--- config.mk ---
export PLATFORM = ihp-sg13g2
export DESIGN_NAME = int_responder_flat
export DESIGN_NICKNAME = d
export VERILOG_FILES = /design/src/rtl/int_pkg.sv /design/src/rtl/int_responder_if.sv /design/src/rtl/int_drain_cnt.sv /design/src/rtl/int_responder.sv /design/src/flat_wrapper.sv
export SDC_FILE = /design/constraint.sdc
export NUM_CORES = 1
export LEC_CHECK = 0
export BUFFER_PORTS_ARGS = -buffer_cell sg13g2_buf_2
export CORE_MARGIN = 20
export CORE_UTILIZATION = 59
export CTS_BUF_LIST = sg13g2_buf_8 sg13g2_buf_16
export DETAILED_ROUTE_END_ITERATION = 10
export PLACE_DENSITY = 0.89
export SYNTH_ARGS = -nofsm -noshare
export SYNTH_HDL_FRONTEND = slang
export SYNTH_SLANG_ARGS = --single-unit
--- constraint.sdc ---
create_clock -name clk -period 2.6 [get_ports clk]
set_input_delay 0.13 -clock clk [delete_from_list [all_inputs] [get_ports clk]]
set_output_delay 0.13 -clock clk [all_outputs]
set_load 0.01 [all_outputs]
--- src/rtl/int_pkg.sv ---
// int_pkg: shared types and constants for the interrupt responder.
//   - int_state_e   : responder FSM state encoding
//   - INT_ID_*      : interrupt identifiers known to the controller
//   - INT_VEC_*     : default handler vector base
//   - vec_addr()    : handler entry address for an interrupt id
package int_pkg;

  typedef enum logic [2:0] {
    ST_IDLE    = 3'd0,
    ST_PENDING = 3'd1,
    ST_DRAIN   = 3'd2,
    ST_ENTER   = 3'd3,
    ST_IN_ISR  = 3'd4,
    ST_RETURN  = 3'd5
  } int_state_e;

  localparam logic [31:0] INT_ID_SYSCALL       = 32'h0000_0000;
  localparam logic [31:0] INT_ID_BUTTON        = 32'h0000_0004;
  localparam logic [31:0] INT_VEC_BASE_DEFAULT = 32'h0000_4180;

  // Drain counter width; covers the legal DRAIN_CYCLES range 1..15.
  localparam int unsigned INT_DRAIN_W = 4;

  // Each handler vector slot is 16 bytes; the add wraps modulo 2^32.
  function automatic logic [31:0] vec_addr(input logic [31:0] base,
                                           input logic [31:0] id);
    return base + (id << 4);
  endfunction

endpackage

--- src/rtl/int_responder_if.sv ---
// int_responder_if: bundles the interrupt-controller / pipeline side of the
// responder.
//   requests  : start_int, int_id, pc_cur, instr_boundary, eret
//   responses : stall_req, pc_redirect, redirect_pc, epc, cause,
//               in_handler, RTI
// master = controller/pipeline side, slave = responder.
interface int_responder_if;
  logic        start_int;
  logic [31:0] int_id;
  logic [31:0] pc_cur;
  logic        instr_boundary;
  logic        eret;
  logic        stall_req;
  logic        pc_redirect;
  logic [31:0] redirect_pc;
  logic [31:0] epc;
  logic [31:0] cause;
  logic        in_handler;
  logic        RTI;

  modport master (
    output start_int, int_id, pc_cur, instr_boundary, eret,
    input  stall_req, pc_redirect, redirect_pc, epc, cause, in_handler, RTI
  );

  modport slave (
    input  start_int, int_id, pc_cur, instr_boundary, eret,
    output stall_req, pc_redirect, redirect_pc, epc, cause, in_handler, RTI
  );
endinterface

--- src/rtl/int_drain_cnt.sv ---
// int_drain_cnt: pipeline-drain down-counter.
//   clk, rst_n : clock, synchronous active-low reset
//   load       : load load_val (wins over dec)
//   dec        : decrement by one, saturating at zero
//   done       : registered, high while the count equals 1
module int_drain_cnt
  import int_pkg::*;
#(
  parameter int unsigned W = INT_DRAIN_W
) (
  input  logic         clk,
  input  logic         rst_n,
  input  logic         load,
  input  logic [W-1:0] load_val,
  input  logic         dec,
  output logic         done
);

  logic [W-1:0] cnt_q;
  logic [W-1:0] cnt_d;

  // Next count.
  always_comb begin
    cnt_d = cnt_q;
    if (load) begin
      cnt_d = load_val;
    end else if (dec && (cnt_q != '0)) begin
      cnt_d = cnt_q - W'(1);
    end
  end

  // done is registered from the next count so it lines up with cnt_q.
  always_ff @(posedge clk) begin
    if (!rst_n) begin
      cnt_q <= '0;
      done  <= 1'b0;
    end else begin
      cnt_q <= cnt_d;
      done  <= (cnt_d == W'(1));
    end
  end

endmodule

--- src/rtl/int_responder.sv ---
// int_responder: single-level interrupt entry/exit sequencer.
//   clk, rst_n : clock, synchronous active-low reset
//   bus        : int_responder_if.slave (request inputs, registered outputs)
// Sequence: IDLE -> PENDING (wait for boundary) -> DRAIN (DRAIN_CYCLES)
// -> ENTER (redirect to vector) -> IN_ISR (until eret) -> RETURN (redirect
// to epc, RTI). Requests arriving while busy are held in one deferred slot.
module int_responder
  import int_pkg::*;
#(
  parameter logic [31:0] VEC_BASE     = INT_VEC_BASE_DEFAULT,
  parameter int unsigned DRAIN_CYCLES = 3
) (
  input logic             clk,
  input logic             rst_n,
  int_responder_if.slave  bus
);

  localparam int unsigned           DRAIN_W    = INT_DRAIN_W;
  localparam logic [DRAIN_W-1:0]    DRAIN_LOAD = DRAIN_W'(DRAIN_CYCLES);

  int_state_e  state_q, state_d;
  logic [31:0] req_id_q, req_id_d;
  logic [31:0] epc_q, epc_d;
  logic [31:0] cause_q, cause_d;
  logic [31:0] redirect_pc_q, redirect_pc_d;
  logic        deferred_q, deferred_d;
  logic        stall_q, stall_d;
  logic        redirect_q, redirect_d;
  logic        in_handler_q, in_handler_d;
  logic        rti_q, rti_d;
  logic        drain_load, drain_dec, drain_done;

  int_drain_cnt #(.W(DRAIN_W)) u_drain_cnt (
    .clk      (clk),
    .rst_n    (rst_n),
    .load     (drain_load),
    .load_val (DRAIN_LOAD),
    .dec      (drain_dec),
    .done     (drain_done)
  );

  // Next state, captured context, and next values of the registered outputs.
  always_comb begin
    state_d       = state_q;
    req_id_d      = req_id_q;
    deferred_d    = deferred_q;
    epc_d         = epc_q;
    cause_d       = cause_q;
    redirect_pc_d = redirect_pc_q;
    drain_load    = 1'b0;
    drain_dec     = 1'b0;

    // Any request outside IDLE is deferred; the newest one wins.
    if (bus.start_int) begin
      req_id_d = bus.int_id;
      if (state_q != ST_IDLE) deferred_d = 1'b1;
    end

    unique case (state_q)
      ST_IDLE: begin
        if (bus.start_int) state_d = ST_PENDING;
      end
      ST_PENDING: begin
        if (bus.instr_boundary) begin
          epc_d      = bus.pc_cur;
          cause_d    = req_id_q;
          drain_load = 1'b1;
          state_d    = ST_DRAIN;
        end
      end
      ST_DRAIN: begin
        drain_dec = 1'b1;
        if (drain_done) state_d = ST_ENTER;
      end
      ST_ENTER: begin
        state_d = ST_IN_ISR;
      end
      ST_IN_ISR: begin
        if (bus.eret) state_d = ST_RETURN;
      end
      ST_RETURN: begin
        // A request arriving in this very cycle also counts as held.
        if (deferred_q || bus.start_int) begin
          deferred_d = 1'b0;
          state_d    = ST_PENDING;
        end else begin
          state_d = ST_IDLE;
        end
      end
      default: begin
        state_d = ST_IDLE;
      end
    endcase

    // Outputs are a function of the state being entered, then registered.
    stall_d      = (state_d == ST_PENDING) || (state_d == ST_DRAIN) ||
                   (state_d == ST_ENTER);
    redirect_d   = (state_d == ST_ENTER) || (state_d == ST_RETURN);
    in_handler_d = (state_d == ST_ENTER) || (state_d == ST_IN_ISR) ||
                   (state_d == ST_RETURN);
    rti_d        = (state_d == ST_RETURN);

    if (state_d == ST_ENTER) begin
      redirect_pc_d = vec_addr(VEC_BASE, cause_q);
    end else if (state_d == ST_RETURN) begin
      redirect_pc_d = epc_q;
    end
  end

  // State and output registers.
  always_ff @(posedge clk) begin
    if (!rst_n) begin
      state_q       <= ST_IDLE;
      req_id_q      <= '0;
      deferred_q    <= 1'b0;
      epc_q         <= '0;
      cause_q       <= '0;
      redirect_pc_q <= '0;
      stall_q       <= 1'b0;
      redirect_q    <= 1'b0;
      in_handler_q  <= 1'b0;
      rti_q         <= 1'b0;
    end else begin
      state_q       <= state_d;
      req_id_q      <= req_id_d;
      deferred_q    <= deferred_d;
      epc_q         <= epc_d;
      cause_q       <= cause_d;
      redirect_pc_q <= redirect_pc_d;
      stall_q       <= stall_d;
      redirect_q    <= redirect_d;
      in_handler_q  <= in_handler_d;
      rti_q         <= rti_d;
    end
  end

  assign bus.stall_req   = stall_q;
  assign bus.pc_redirect = redirect_q;
  assign bus.redirect_pc = redirect_pc_q;
  assign bus.epc         = epc_q;
  assign bus.cause       = cause_q;
  assign bus.in_handler  = in_handler_q;
  assign bus.RTI         = rti_q;

endmodule

--- src/flat_wrapper.sv ---
// flat-port wrapper written by rule: the top's interface ports become plain ports
module int_responder_flat import int_pkg::*;
#(
  parameter logic [31:0] VEC_BASE     = INT_VEC_BASE_DEFAULT,
  parameter int unsigned DRAIN_CYCLES = 3
)
  (clk, rst_n, bus_start_int, bus_int_id, bus_pc_cur, bus_instr_boundary, bus_eret, bus_stall_req, bus_pc_redirect, bus_redirect_pc, bus_epc, bus_cause, bus_in_handler, bus_RTI);
  int_responder_if bus_i ();
  input logic clk;
  input logic rst_n;
  input wire logic [$bits(bus_i.start_int)-1:0] bus_start_int;
  input wire logic [$bits(bus_i.int_id)-1:0] bus_int_id;
  input wire logic [$bits(bus_i.pc_cur)-1:0] bus_pc_cur;
  input wire logic [$bits(bus_i.instr_boundary)-1:0] bus_instr_boundary;
  input wire logic [$bits(bus_i.eret)-1:0] bus_eret;
  output wire logic [$bits(bus_i.stall_req)-1:0] bus_stall_req;
  output wire logic [$bits(bus_i.pc_redirect)-1:0] bus_pc_redirect;
  output wire logic [$bits(bus_i.redirect_pc)-1:0] bus_redirect_pc;
  output wire logic [$bits(bus_i.epc)-1:0] bus_epc;
  output wire logic [$bits(bus_i.cause)-1:0] bus_cause;
  output wire logic [$bits(bus_i.in_handler)-1:0] bus_in_handler;
  output wire logic [$bits(bus_i.RTI)-1:0] bus_RTI;
  assign bus_i.start_int = bus_start_int;
  assign bus_i.int_id = bus_int_id;
  assign bus_i.pc_cur = bus_pc_cur;
  assign bus_i.instr_boundary = bus_instr_boundary;
  assign bus_i.eret = bus_eret;
  assign bus_stall_req = bus_i.stall_req;
  assign bus_pc_redirect = bus_i.pc_redirect;
  assign bus_redirect_pc = bus_i.redirect_pc;
  assign bus_epc = bus_i.epc;
  assign bus_cause = bus_i.cause;
  assign bus_in_handler = bus_i.in_handler;
  assign bus_RTI = bus_i.RTI;
  int_responder #(.VEC_BASE(VEC_BASE), .DRAIN_CYCLES(DRAIN_CYCLES)) u_core (.clk(clk), .rst_n(rst_n), .bus(bus_i));
endmodule
--- ihp-sg13g2_excerpts/config.mk ---
# From ihp-sg13g2/config.mk (excerpt)
# The design's config.mk overrides what is set with ?=.
export DONT_USE_CELLS += \
sg13g2_lgcp_1 \
sg13g2_sighold \
sg13g2_slgcp_1 \
sg13g2_dfrbp_2
export CORE_MARGIN ?= 17.5
export PLACE_DENSITY ?= 0.65
export MIN_ROUTING_LAYER    ?= Metal2
export MAX_ROUTING_LAYER    ?= Metal5
--- ihp-sg13g2_excerpts/tech.lef ---
# From ihp-sg13g2/lef/sg13g2_tech.lef (excerpt)
LAYER Metal1
  TYPE ROUTING ;
  DIRECTION HORIZONTAL ;
  PITCH 0.42 ;
  WIDTH 0.16 ;
END Metal1
LAYER Metal2
  TYPE ROUTING ;
  DIRECTION VERTICAL ;
  PITCH 0.48 ;
  WIDTH 0.20 ;
END Metal2
LAYER Metal3
  TYPE ROUTING ;
  DIRECTION HORIZONTAL ;
  PITCH 0.42 ;
  WIDTH 0.20 ;
END Metal3
LAYER Metal4
  TYPE ROUTING ;
  DIRECTION VERTICAL ;
  PITCH 0.48 ;
  WIDTH 0.20 ;
END Metal4
LAYER Metal5
  TYPE ROUTING ;
  DIRECTION HORIZONTAL ;
  PITCH 0.42 ;
  WIDTH 0.20 ;
END Metal5
# From ihp-sg13g2/lef/sg13g2_stdcell.lef (excerpt)
SITE CoreSite
  CLASS CORE ;
  SIZE 0.48 BY 3.78 ;
END CoreSite
--- ihp-sg13g2_excerpts/setRC.tcl ---
# From ihp-sg13g2/setRC.tcl (excerpt)
# Resistance in kohm and capacitance in pF, per um of wire. Final timing uses extracted values instead.
set_layer_rc -layer Metal2 -resistance 2.53519E-03 -capacitance 1.69121E-04
set_layer_rc -layer Metal3 -resistance 1.54329E-03 -capacitance 1.82832E-04
set_layer_rc -layer Metal4 -resistance 6.31424E-04 -capacitance 1.66454E-04
set_layer_rc -layer Metal5 -resistance 6.84051E-04 -capacitance 8.57431E-05
set_wire_rc -signal -resistance 2.07259E-03 -capacitance 1.73072E-04
set_wire_rc -clock -resistance 2.48603E-03 -capacitance 1.44812E-04
--- ihp-sg13g2_excerpts/cells.lib ---
/* Parts of the Liberty data used for synthesis and timing (excerpt, values as in the source). It
   holds, for a selection of cell families, the type with the most total area after synthesis of run
   1. Some cells of the worst setup path after layout of run 1 are included. Delay tables are given
   for some arcs of that path. Everything else is left out. */
/* ihp-sg13g2/lib/sg13g2_stdcell_typ_1p20V_25C.lib */
library (sg13g2_stdcell_typ_1p20V_25C) {
  delay_model : table_lookup;
  capacitive_load_unit (1,pf);
  leakage_power_unit : "1pW";
  time_unit : "1ns";
  voltage_unit : "1V";
  nom_temperature : 25;
  nom_voltage : 1.2;
  operating_conditions (sg13g2_stdcell_typ_1p20V_25C) {
    process : 1;
    temperature : 25;
    voltage : 1.2;
  }
  lu_table_template (TIMING_DELAY_7x7ds1) {
    variable_1 : input_net_transition;
    variable_2 : total_output_net_capacitance;
  }
  cell (sg13g2_and2_1) {
    area : 9.072;
    cell_leakage_power : 137.61;
    pin (X) {
      direction : "output";
      function : "(A*B)";
    }
    pin (A) {
      direction : "input";
      capacitance : 0.00254256;
    }
    pin (B) {
      direction : "input";
      capacitance : 0.00253612;
    }
  }
  cell (sg13g2_buf_1) {
    area : 7.2576;
    pin (X) {
      direction : "output";
      function : "A";
      timing () {
        related_pin : "A";
        timing_sense : positive_unate;
        timing_type : combinational;
        cell_fall (TIMING_DELAY_7x7ds1) {
          index_1 ("0.0186, 0.0966, 0.174, 0.3294, 0.6408, 1.263, 2.5074");
          index_2 ("0.001, 0.0234, 0.039, 0.0648, 0.108, 0.18, 0.3");
          values ( \
            "0.0526983, 0.107891, 0.142774, 0.200168, 0.296146, 0.455843, 0.722237", \
            "0.0854813, 0.142136, 0.177085, 0.234525, 0.330515, 0.491617, 0.756459", \
            "0.105421, 0.163464, 0.198522, 0.256115, 0.352066, 0.511884, 0.778005", \
            "0.132725, 0.194589, 0.229552, 0.287209, 0.383192, 0.54323, 0.809102", \
            "0.16867, 0.237272, 0.27227, 0.32979, 0.425438, 0.585066, 0.851331", \
            "0.212305, 0.292907, 0.329177, 0.387075, 0.482603, 0.641712, 0.908017", \
            "0.262584, 0.362418, 0.402889, 0.463657, 0.559591, 0.719389, 0.985341" \
          );
        }
      }
    }
    pin (A) {
      direction : "input";
      capacitance : 0.00226339;
    }
  }
  cell (sg13g2_dfrbpq_1) {
    area : 48.9888;
    cell_leakage_power : 510.516;
    pin (Q) {
      direction : "output";
      function : "IQ";
    }
    pin (CLK) {
      direction : "input";
      capacitance : 0.00276968;
    }
    pin (D) {
      direction : "input";
      capacitance : 0.00141962;
    }
    pin (RESET_B) {
      direction : "input";
      capacitance : 0.00508666;
    }
    ff (IQ,IQN) {
      clear : "RESET_B'";
      clocked_on : "CLK";
      next_state : "D";
    }
  }
  cell (sg13g2_mux2_1) {
    area : 18.144;
    cell_leakage_power : 246.339;
    pin (X) {
      direction : "output";
      function : "(!S*A0)+(S*A1)";
    }
    pin (A0) {
      direction : "input";
      capacitance : 0.00278055;
    }
    pin (A1) {
      direction : "input";
      capacitance : 0.00288461;
    }
    pin (S) {
      direction : "input";
      capacitance : 0.00505031;
    }
  }
  cell (sg13g2_nor2_2) {
    area : 10.8864;
    pin (Y) {
      direction : "output";
      function : "!(A+B)";
      timing () {
        related_pin : "A";
        timing_sense : negative_unate;
        timing_type : combinational;
        cell_rise (TIMING_DELAY_7x7ds1) {
          index_1 ("0.0186, 0.0966, 0.174, 0.3294, 0.6408, 1.263, 2.5074");
          index_2 ("0.001, 0.0234, 0.039, 0.0648, 0.108, 0.18, 0.3");
          values ( \
            "0.0393946, 0.106203, 0.15156, 0.226241, 0.351065, 0.55913, 0.905332", \
            "0.0627281, 0.136898, 0.183051, 0.258155, 0.383367, 0.591488, 0.938075", \
            "0.0745904, 0.16073, 0.209575, 0.286174, 0.411712, 0.620061, 0.966714", \
            "0.0886413, 0.198483, 0.254663, 0.338018, 0.468399, 0.678387, 1.02547", \
            "0.103554, 0.253653, 0.325128, 0.424193, 0.570256, 0.792368, 1.14477", \
            "0.12346, 0.326083, 0.422011, 0.551189, 0.728166, 0.984079, 1.36435", \
            "0.151259, 0.4223, 0.551574, 0.725507, 0.961217, 1.27751, 1.72753" \
          );
        }
      }
    }
    pin (A) {
      direction : "input";
      capacitance : 0.00580332;
    }
    pin (B) {
      direction : "input";
      capacitance : 0.00560432;
    }
  }
  cell (sg13g2_o21ai_1) {
    area : 9.072;
    pin (Y) {
      direction : "output";
      function : "!((A1+A2)*B1)";
      timing () {
        related_pin : "A2";
        timing_sense : negative_unate;
        timing_type : combinational;
        cell_rise (TIMING_DELAY_7x7ds1) {
          index_1 ("0.0186, 0.0966, 0.174, 0.3294, 0.6408, 1.263, 2.5074");
          index_2 ("0.001, 0.0234, 0.039, 0.0648, 0.108, 0.18, 0.3");
          values ( \
            "0.0584838, 0.216364, 0.323736, 0.501108, 0.797254, 1.29094, 2.11355", \
            "0.0878974, 0.251992, 0.359716, 0.537206, 0.834034, 1.32767, 2.1505", \
            "0.108542, 0.286795, 0.394957, 0.572486, 0.869307, 1.3633, 2.186", \
            "0.138326, 0.351492, 0.466028, 0.646014, 0.942668, 1.43697, 2.25916", \
            "0.182284, 0.454787, 0.590403, 0.787454, 1.09313, 1.58775, 2.4096", \
            "0.246029, 0.602823, 0.773941, 1.01491, 1.36082, 1.8818, 2.7062", \
            "0.341258, 0.812032, 1.03885, 1.34698, 1.78162, 2.39048, 3.28783" \
          );
        }
      }
    }
    pin (A1) {
      direction : "input";
      capacitance : 0.00337155;
    }
    pin (A2) {
      direction : "input";
      capacitance : 0.0033406;
    }
    pin (B1) {
      direction : "input";
      capacitance : 0.00320963;
    }
  }
}
**Word-level counts from Yosys, hierarchy flattened**

Cells that the tools add are included.

- Add/subtract/negate cells: 2
- Eq/ne operators: 11
- Multiplexer cells: 17
- Reduce and logical (&&, ||, !) cells: 12

Operators with widths:

| kind | count |
|---|---|
| $mux W32 | 2 |
| $add A15 B32 Y32 const A | 1 |
| $pmux W3 S6 | 1 |
| $eq A3 B2 Y1 const B | 4 |
| $eq A3 B3 Y1 const B | 4 |
| $mux W3 | 4 |
| $mux W1 | 8 |
| $mux W4 | 2 |
| $eq A3 B1 Y1 const B | 2 |
| $logic_or A1 B1 Y1 | 6 |
| $eq A4 B1 Y1 const B | 1 |
| $reduce_bool A4 Y1 | 1 |
| $sub A4 B1 Y4 const B | 1 |
| $logic_not A3 Y1 | 1 |
| $reduce_bool A3 Y1 | 1 |
| $reduce_and A2 Y1 | 1 |
| $reduce_bool A2 Y1 | 1 |
| $logic_and A1 B1 Y1 | 1 |

- Bits in registers: 141
- Input bits: 69
- Word-level logic and storage cells: 54

**Depth between registers and ports, before layout**

Gate-level depths: netlist of run 1.

- Depth after elaboration: 6
- Depth in mapped cells: 9

**Cells and area by module**

A second synthesis of run 1 with hierarchy kept.

- Cell total of the unflattened synthesis: 762
- Area, all modules: 12,457.3 um^2

By module, submodules not included:

| module | times used | cells an instance | area each (um^2) |
|---|---|---|---|
| int_responder | 1 | 727 | 11,922.1 |
| int_drain_cnt | 1 | 35 | 535.2 |

**Worst setup path before layout of run 1**

No wires, ideal clock.

- Path kind: flip-flop to flip-flop
- Start: register u_core.cause_q[14] (netlist: u_core.bus.cause[14])
- End: register u_core.redirect_pc_q[27] (netlist: u_core.bus.redirect_pc[27])
- Library setup time: 0.121 ns
- Arrival time: 0.956 ns
- Path slack: 1.523 ns
- Cell stages (with the launch flop): 8
- Buffers on the path: 2
- Period minus slack after synthesis: 1.077 ns
- Cells stage by stage: dfrbpq_1 buf_8 and4_1 buf_2 nand4_1 a21oi_1 mux2_1 nor2_1

- Cells in the longest elaborated chain, start to end: 2

Ends and longest elaborated chain:

| element | line | RTL |
|---|---|---|
| from (decl) | int_responder.sv:24 | `logic [31:0] cause_q, cause_d;` |
| from (signal assigned) | int_responder.sv:128 | `cause_q <= cause_d;` |
| $add A15 B32 Y32 | int_pkg.sv:27 | `return base + (id << 4);` |
| $mux W32 | int_responder.sv:103 | `if (state_d == ST_ENTER) begin` |
| to (signal assigned) | int_responder.sv:129 | `redirect_pc_q <= redirect_pc_d;` |
| to (decl) | int_responder.sv:25 | `logic [31:0] redirect_pc_q, redirect_pc_d;` |

No other way between the ends.
A chain may end at the register's enable or synchronous reset.

**Worst setup path in the final report of run 1**

- Start: register u_core.state_q[0]
- End: register u_core.redirect_pc_q[23] (netlist: u_core.bus.redirect_pc[23])

- Cells in the longest elaborated chain, start to end: 4
- Elaborated cells on any way between the ends: 15
- Those cells by class: eq/ne (7); mux (6); reduce/logical (2)

Ends and longest elaborated chain:

| element | line | RTL |
|---|---|---|
| from (decl) | int_responder.sv:21 | `int_state_e state_q, state_d;` |
| from (signal assigned) | int_responder.sv:124 | `state_q <= state_d;` |
| $eq A3 B3 Y1 (tied with other cells) | int_responder.sv:59 | `unique case (state_q)` |
| $pmux W3 S6 (*) | int_responder.sv:59 |  |
| $eq A3 B2 Y1 or $eq A3 B3 Y1 (tied branches) | int_responder.sv:103, int_responder.sv:105 |  |
| $mux W32 or $reduce_bool A2 Y1 (tied branches) | n/a |  |

Every way passes the cells marked *; elsewhere a longest branch is shown, timed or not.

**Use of the excerpt's cells after synthesis of run 1**

Instances and area:

| cell type | count | total area (um^2) |
|---|---|---|
| dfrbpq_1 | 141 | 6,907.4 |
| mux2_1 | 86 | 1,560.4 |
| and2_1 | 84 | 762.0 |
| o21ai_1 | 18 | 163.3 |
| buf_1 | 22 | 159.7 |
| nor2_2 | 1 | 10.9 |
| other types (30) | 336 | 3,363.7 |
| total | 688 | 12,927.4 |

**Slew, load and delay along the final worst setup path of run 1**

Extracted parasitics: loads include the wires, and delays are computed at the effective capacitance, not at the whole load.

- Path kind: flip-flop to flip-flop
- Launch clock arrival: 0.3635 ns

Arcs:

| cell type | arc | transitions | input wire delay (ns) | slew at the input (ns) | output load (pF) | arc delay (ns) |
|---|---|---|---|---|---|---|
| dfrbpq_1 | CLK->Q | rise->fall | 0.0000 | 0.0251 | 0.0149 | 0.1914 |
| buf_1 | A->X | fall->fall | 0.0001 | 0.0539 | 0.0409 | 0.1621 |
| nor2_2 | A->Y | fall->rise | 0.0006 | 0.1314 | 0.0165 | 0.1230 |
| and3_1 | C->X | rise->rise | 0.0001 | 0.0925 | 0.0510 | 0.2830 |
| buf_1 | A->X | rise->rise | 0.0006 | 0.2151 | 0.0450 | 0.2389 |
| buf_1 | A->X | rise->rise | 0.0007 | 0.1885 | 0.0265 | 0.1823 |
| mux2_1 | S->X | rise->fall | 0.0003 | 0.1149 | 0.0105 | 0.2048 |
| o21ai_1 | A2->Y | fall->rise | 0.0002 | 0.0560 | 0.0109 | 0.1433 |
| nor2_1 | B->Y | rise->fall | 0.0002 | 0.1457 | 0.0058 | 0.0698 |

- Arrival time: 1.9649 ns
- Required time: 2.8376 ns
- Path slack: 0.8727 ns

==> flow_summary.json, run 1 <==
{
  "wl_metal4_um": 1340,
  "dp_slack_ns": 0.997,
  "start_kind": "register",
  "ys_types": 36,
  "crit_fanout": 8,
  "drc_errors": 0,
  "skew_ns": 0.00760,
  "core_area_um2": 21200,
  "gp_congestion": 0.592,
  "synth.mux.area_fraction_pct": 12.1,
  "num_vias": 6156,
  "min-delay-start": "bus_start_int",
  "required_ns": 2.84,
  "wire_per_inst_um": 27.5,
  "internal-power_uw": 5050,
  "grt_max_degree": 17,
  "grt_pass1_wl_um": 44300,
  "p_comb_share_pct": 5.8,
  "vdd_drop_max_mv": 3.32,
  "worstReg2RegStart": "u_core.state_q[0]",
  "setup_slack_ns": 0.873,
  "r2r_end": "u_core.bus.redirect_pc[23]",
  "track_usage_pct": 11.0,
  "synth_top_area_share_pct": 53.4,
  "htreeDepth": 5,
  "via_per_inst": 5.51,
  "overflow": 0,
  "syn_avg_cell_area_um2": 18.8,
  "wl_metal3_um": 12600,
  "ioPinCount": 169,
  "yosysMostFrequentCell": "dfrbpq_1",
  "taps": 0,
  "cts_buffer_depth": 3,
  "die_area_um2": 35400,
  "syn_inst": 688,
  "drv_cap": 0,
  "cp.arrival_ns": 1.96,
  "hold_path.class": "in2reg",
  "synth_largest_area_cell": "dfrbpq_1",
  "synth_compound_area_share_pct": 7.56,
  "p_leak_uw": 0.389,
  "ys_warn_count": 1,
  "rows": 38,
  "p_clk_share_pct": 43.4,
  "period_needed_ns": 1.73,
  "clock.fmax_mhz": 579,
  "ant_nets": 0,
  "numPortBuffers": 168,
  "clock-sinks": 141,
  "reg2reg_slack_ns": 0.87,
  "antenna_found_initial": 0,
  "ys_ff_latch": 141,
  "synth_commonest_cells": "dfrbpq_1 (141), mux2_1 (86), and2_1 (84)",
  "final_max_slew_viol_count": 0,
  "setup_viol": 0,
  "cts_buffers": 49,
  "ys_seq_area_share_pct": 53.4,
  "wl_um": 30700,
  "status": "finished with violations",
  "clkLatencyLatePin_ns": 0.36,
  "ys.flop_type": "dfrbpq_1",
  "worstSetupPathType": "reg2reg",
  "drt_iter0_markers": 340,
  "clk_pin_slew_worst_paths_ns": 0.03,
  "fin_nets": 1176,
  "grt_pass1_vias": 6093,
  "syn2layout_area_growth_pct": 36.5,
  "hold_viol_final": 0,
  "die_height_um": 188,
  "whs_path_depth": 3,
  "violations": "fanout limit",
  "synth_comb_area_leader": "simple AND/OR/NAND/NOR gates",
  "maxSlewHeadroom_pct": 84.7,
  "wl_metal2_um": 16800,
  "rsz0062_at_grt": "false",
  "dr.pass1.iters": 4,
  "tightest_slew_ns": 0.385,
  "period_share_pct": 66.4,
  "drv_fanout": 1,
  "critPathCaptureType": "register",
  "ff2ff_path_depth": 8,
  "pwr-share-seq_pct": 50.8,
  "initial_core_util_pct": 60.9,
  "n_antenna_cell": 0,
  "tns_ns": 0,
  "power_switching_share_pct": 16.3,
  "ys_top_cells_by_area": "dfrbpq_1 (53%), mux2_1 (12%), and2_1 (5.9%), a21oi_1 (4.4%), nand2_1 (3.2%)",
  "synth_area_um2": 12900,
  "power_density_nw_per_um2": 342,
  "die_w_um": 188,
  "p_sw_uw": 984,
  "cts_tree": "done",
  "hpwl_um": 21500,
  "worstHoldEndpoint": "u_core.deferred_q",
  "cts_root_buffer": "buf_8",
  "drive_gt1_share_pct": 20.4,
  "yosys.area_share.simple_pct": 20.3,
  "synth-xor-area-share_pct": 0.786,
  "cp-startpoint": "u_core.state_q[0]"
}
area by class of cell:
cell class | instances | area (um2)
inverters | 5 | 27.2
tie cells | 141 | 1020
fillers | 688 | 3580
clock inverters | 13 | 70.8
clock buffers | 49 | 1500
multi-input cells | 484 | 5260
repair buffers | 285 | 2860
flip-flops and latches | 141 | 6910
cells by family (layout without fill, tap and decap cells):
group | after synthesis | after routing
AOI/OAI and AO/OA | 99 | 99
muxes | 86 | 86
other | 1 | 141
DFF | 141 | 141
and+or+nand+nor | 292 | 292
buffers and inverters | 62 | 352
xor gates and xnor gates | 7 | 7
cell usage in the layout (no fill, tap or decap), types with 2 or more instances in the layout:
master and count:
buf_2 170, dfrbpq_1 141, tiehi 141, mux2_1 86, and2_1 84, a21oi_1 62, buf_1 62, nand2_1 57
dlygate4sd3_1 53, nand2b_1 38, nor2_1 36, buf_8 33, nand3_1 19, inv_1 18, o21ai_1 18, buf_16 16
nor3_1 15, and4_1 9, nand4_1 9, a221oi_1 7, xnor2_1 6, a21o_1 5, nand3b_1 4, and3_1 4
a22oi_1 4, or3_1 3, a21oi_2 3, nor2b_1 2, nor2b_2 2, nor4_1 2, or2_1 2, or4_1 2
power groups by stage:
stage | logic (uW) | registers (uW) | clock network (uW)
after floorplan | 197 | 3080 | 0
after global placement | 279 | 3080 | 0
after detailed placement | 287 | 3090 | 0
after CTS | 321 | 3060 | 2630
after global routing | 380 | 3070 | 2750
final | 350 | 3060 | 2620
how the worst max path moves through the flow:
stage | to | slack [ns] | cells past startpoint
after detailed placement | u_core.bus.redirect_pc[25] | 1.0 | 8
final | u_core.bus.redirect_pc[23] | 0.87 | 8
after CTS | u_core.bus.redirect_pc[23] | 0.93 | 8
after global routing | u_core.bus.redirect_pc[23] | 0.78 | 8
after floorplan | u_core.bus.redirect_pc[27] | 1.52 | 7
after global placement | u_core.bus.redirect_pc[24] | 1.06 | 8
what timing repair did:
item | 4_1_cts | 5_1_grt
resized for setup | 0 | 0
hold buffers | 34 | 19
endpoints found under the hold margin | 34 | 19
setup buffers | 0 | 0
sequential cells by signal (all words and copies together) (netlist names):
register / flops
u_core.bus.RTI: 1
u_core.bus.cause: 32
u_core.bus.epc: 32
u_core.bus.in_handler: 1
u_core.bus.pc_redirect: 1
u_core.bus.redirect_pc: 32
u_core.bus.stall_req: 1
u_core.deferred_q: 1
u_core.req_id_q: 32
u_core.state_q: 3
u_core.u_drain_cnt.cnt_q: 4
u_core.u_drain_cnt.done: 1
metal layers:
metal / track usage (%) / part of all wire (%) / vias to the layer above
Metal1: - / - / 3180
Metal2: 28.8 / 55 / 2763
Metal3: 16.4 / 41 / 213
Metal4: 0.0629 / 4.4 / 0
Metal5: 0 / 0 / -
worst max-delay path: stages (launching register included):
cell and delay, ns:
dfrbpq_1 0.19, buf_1 0.16, nor2_2 0.12, and3_1 0.28
buf_1 0.24, buf_1 0.18, mux2_1 0.20, o21ai_1 0.14
nor2_1 0.07
metrics by stage:
stage / total power, uW / cell area, um2 / std cells / util, % / hold slack (ns)
2_1_floorplan: 3280 / 13900 / 828 / - / 0.236
3_3_place_gp: 3360 / 15200 / 1003 / 71.6 / 0.286
3_5_place_dp: 3370 / 15200 / 1003 / 71.6 / 0.291
4_1_cts: 6020 / 17300 / 1099 / 81.7 / 0.00620
5_1_grt: 6200 / 17700 / 1118 / 83.1 / 0.0136
6_report: 6040 / 17700 / 1118 / 83.1 / 0.0296
(Power assumes the default switching activity.)
==> inputs of run 2 (changes only) <==
Settings changed: CORE_UTILIZATION 59 to 50, PLACE_DENSITY 0.89 to 0.81.
Clock period 2.6 ns to 1.5 ns, I/O delays scaled along.
==> flow_summary.json, run 2 (synthesized netlist as in run 1, its figures left out) <==
{
  "cts_root_buffer": "buf_8",
  "p_comb_share_pct": 6.0,
  "drc_errors": 0,
  "die_area_um2": 40300,
  "setup_slack_ns": 0.133,
  "start_kind": "register",
  "numPortBuffers": 168,
  "crit_fanout": 8,
  "tns_ns": 0,
  "power.total_uw": 10500,
  "pwr-share-seq_pct": 50.5,
  "wl_metal4_um": 874,
  "overflow": 0,
  "clock.fmax_mhz": 732,
  "hold_viol_final": 0,
  "antenna_found_initial": 0,
  "hold_path.class": "in2reg",
  "grt_pass1_wl_um": 45400,
  "clock-sinks": 141,
  "track_usage_pct": 9.97,
  "wl_metal2_um": 16300,
  "hpwl_um": 21900,
  "period_share_pct": 91.1,
  "p_clk_share_pct": 43.5,
  "syn2layout_area_growth_pct": 39.0,
  "clkLatencyLatePin_ns": 0.37,
  "core_area_um2": 24800,
  "initial_core_util_pct": 52.0,
  "ioPinCount": 169,
  "skew_ns": 0.00633,
  "required_ns": 1.75,
  "post_cts_resized": 0,
  "period_needed_ns": 1.37,
  "rows": 41,
  "cp.arrival_ns": 1.61,
  "drv_cap": 0,
  "maxSlewHeadroom_pct": 90.0,
  "die_height_um": 201,
  "internal-power_uw": 8780,
  "via_per_inst": 5.30,
  "clk_pin_slew_worst_paths_ns": 0.02,
  "tightest_slew_ns": 0.250,
  "layout_common_cells": "buf_2 (177), dfrbpq_1 (141), tiehi (141)",
  "final_common_cell": "buf_2",
  "violations": "fanout limit",
  "power_switching_share_pct": 16.4,
  "cts_setup_buffers": 0,
  "fin_nets": 1201,
  "setup_viol": 0,
  "wl_metal3_um": 12700,
  "dr.pass1.iters": 5,
  "taps": 0,
  "drt_iter0_markers": 249,
  "cts_buffers": 49,
  "dp_slack_ns": 0.176,
  "htreeDepth": 5,
  "critPathCaptureType": "register",
  "num_vias": 6057,
  "n_antenna_cell": 0,
  "grt_max_degree": 17,
  "vdd_drop_max_mv": 11.5,
  "cts_buffer_depth": 3,
  "wire_per_inst_um": 26.1,
  "cts_tree": "done",
  "hold_buffers": 66,
  "wl_um": 29900,
  "die_w_um": 201,
  "power_density_nw_per_um2": 585,
  "gp_congestion": 0.512,
  "grt_pass1_vias": 6352,
  "rsz0062_at_grt": "false",
  "ant_nets": 0,
  "drive_gt1_share_pct": 20.6,
  "final_max_slew_viol_count": 0,
  "drv_fanout": 1,
  "worstSetupPathType": "reg2reg",
  "p_sw_uw": 1720,
  "status": "finished with violations",
  "fill_cells": 1083,
  "p_leak_uw": 0.576
}
## run 2: final cells by class
type	count	area, um2	area share, %
clock buffer	49	1500	8.37
clock inverter	13	70.8	0.394
inverter	5	27.2	0.151
multi-input combinational	484	5260	29.3
sequential	141	6910	38.5
tie	141	1020	5.70
timing repair buffer	310	3170	17.6
## run 2: routing by layer
metal   vias up  share of wire, %  track usage [%]
Metal5        -                 0                0
Metal4        0               2.9            0.255
Metal3      118                43             15.0
Metal2     2711                54             25.8
Metal1     3228                 -                -
## run 2: path summary, 6_finish.rpt
| path | depth (start not counted) | slack, ns | end | from |
|---|---|---|---|---|
| setup / recovery | 6 | 0.13 | u_core.bus.epc[23] | u_core.state_q[0] |
| hold / removal | 4 | 0.09 | u_core.bus.redirect_pc[3] | bus_eret |
| hold reg to reg | 2 | 0.30 | u_core.req_id_q[6] | u_core.req_id_q[6] |
| setup reg to reg | 6 | 0.13 | u_core.bus.epc[23] | u_core.state_q[0] |
## run 2: power groups by stage
stage / Sequential [uW] / Combinational (uW) / Clock (uW)
floorplan: 5340 / 342 / 0
global placement: 5340 / 494 / 0
detailed placement: 5350 / 503 / 0
CTS: 5310 / 614 / 4590
global route: 5320 / 687 / 4790
finish: 5310 / 629 / 4570
## run 2: per-stage QoR
stage | hold WS (ns) | area, um2 | std cells | utilization, %
global route | 0.0845 | 18000 | 1143 | 72.3
floorplan | 0.181 | 13900 | 828 | -
global placement | 0.249 | 15300 | 1015 | 61.6
finish | 0.0917 | 18000 | 1143 | 72.3
detailed placement | 0.252 | 15300 | 1015 | 61.6
CTS | 0.0754 | 18000 | 1143 | 72.3
## run 2: worst max-delay path, stage by stage (launching register included)
cell	delay, ns
dfrbpq_1	0.21
buf_1	0.17
nand3b_1	0.18
buf_1	0.18
buf_1	0.20
mux2_1	0.19
and2_1	0.11
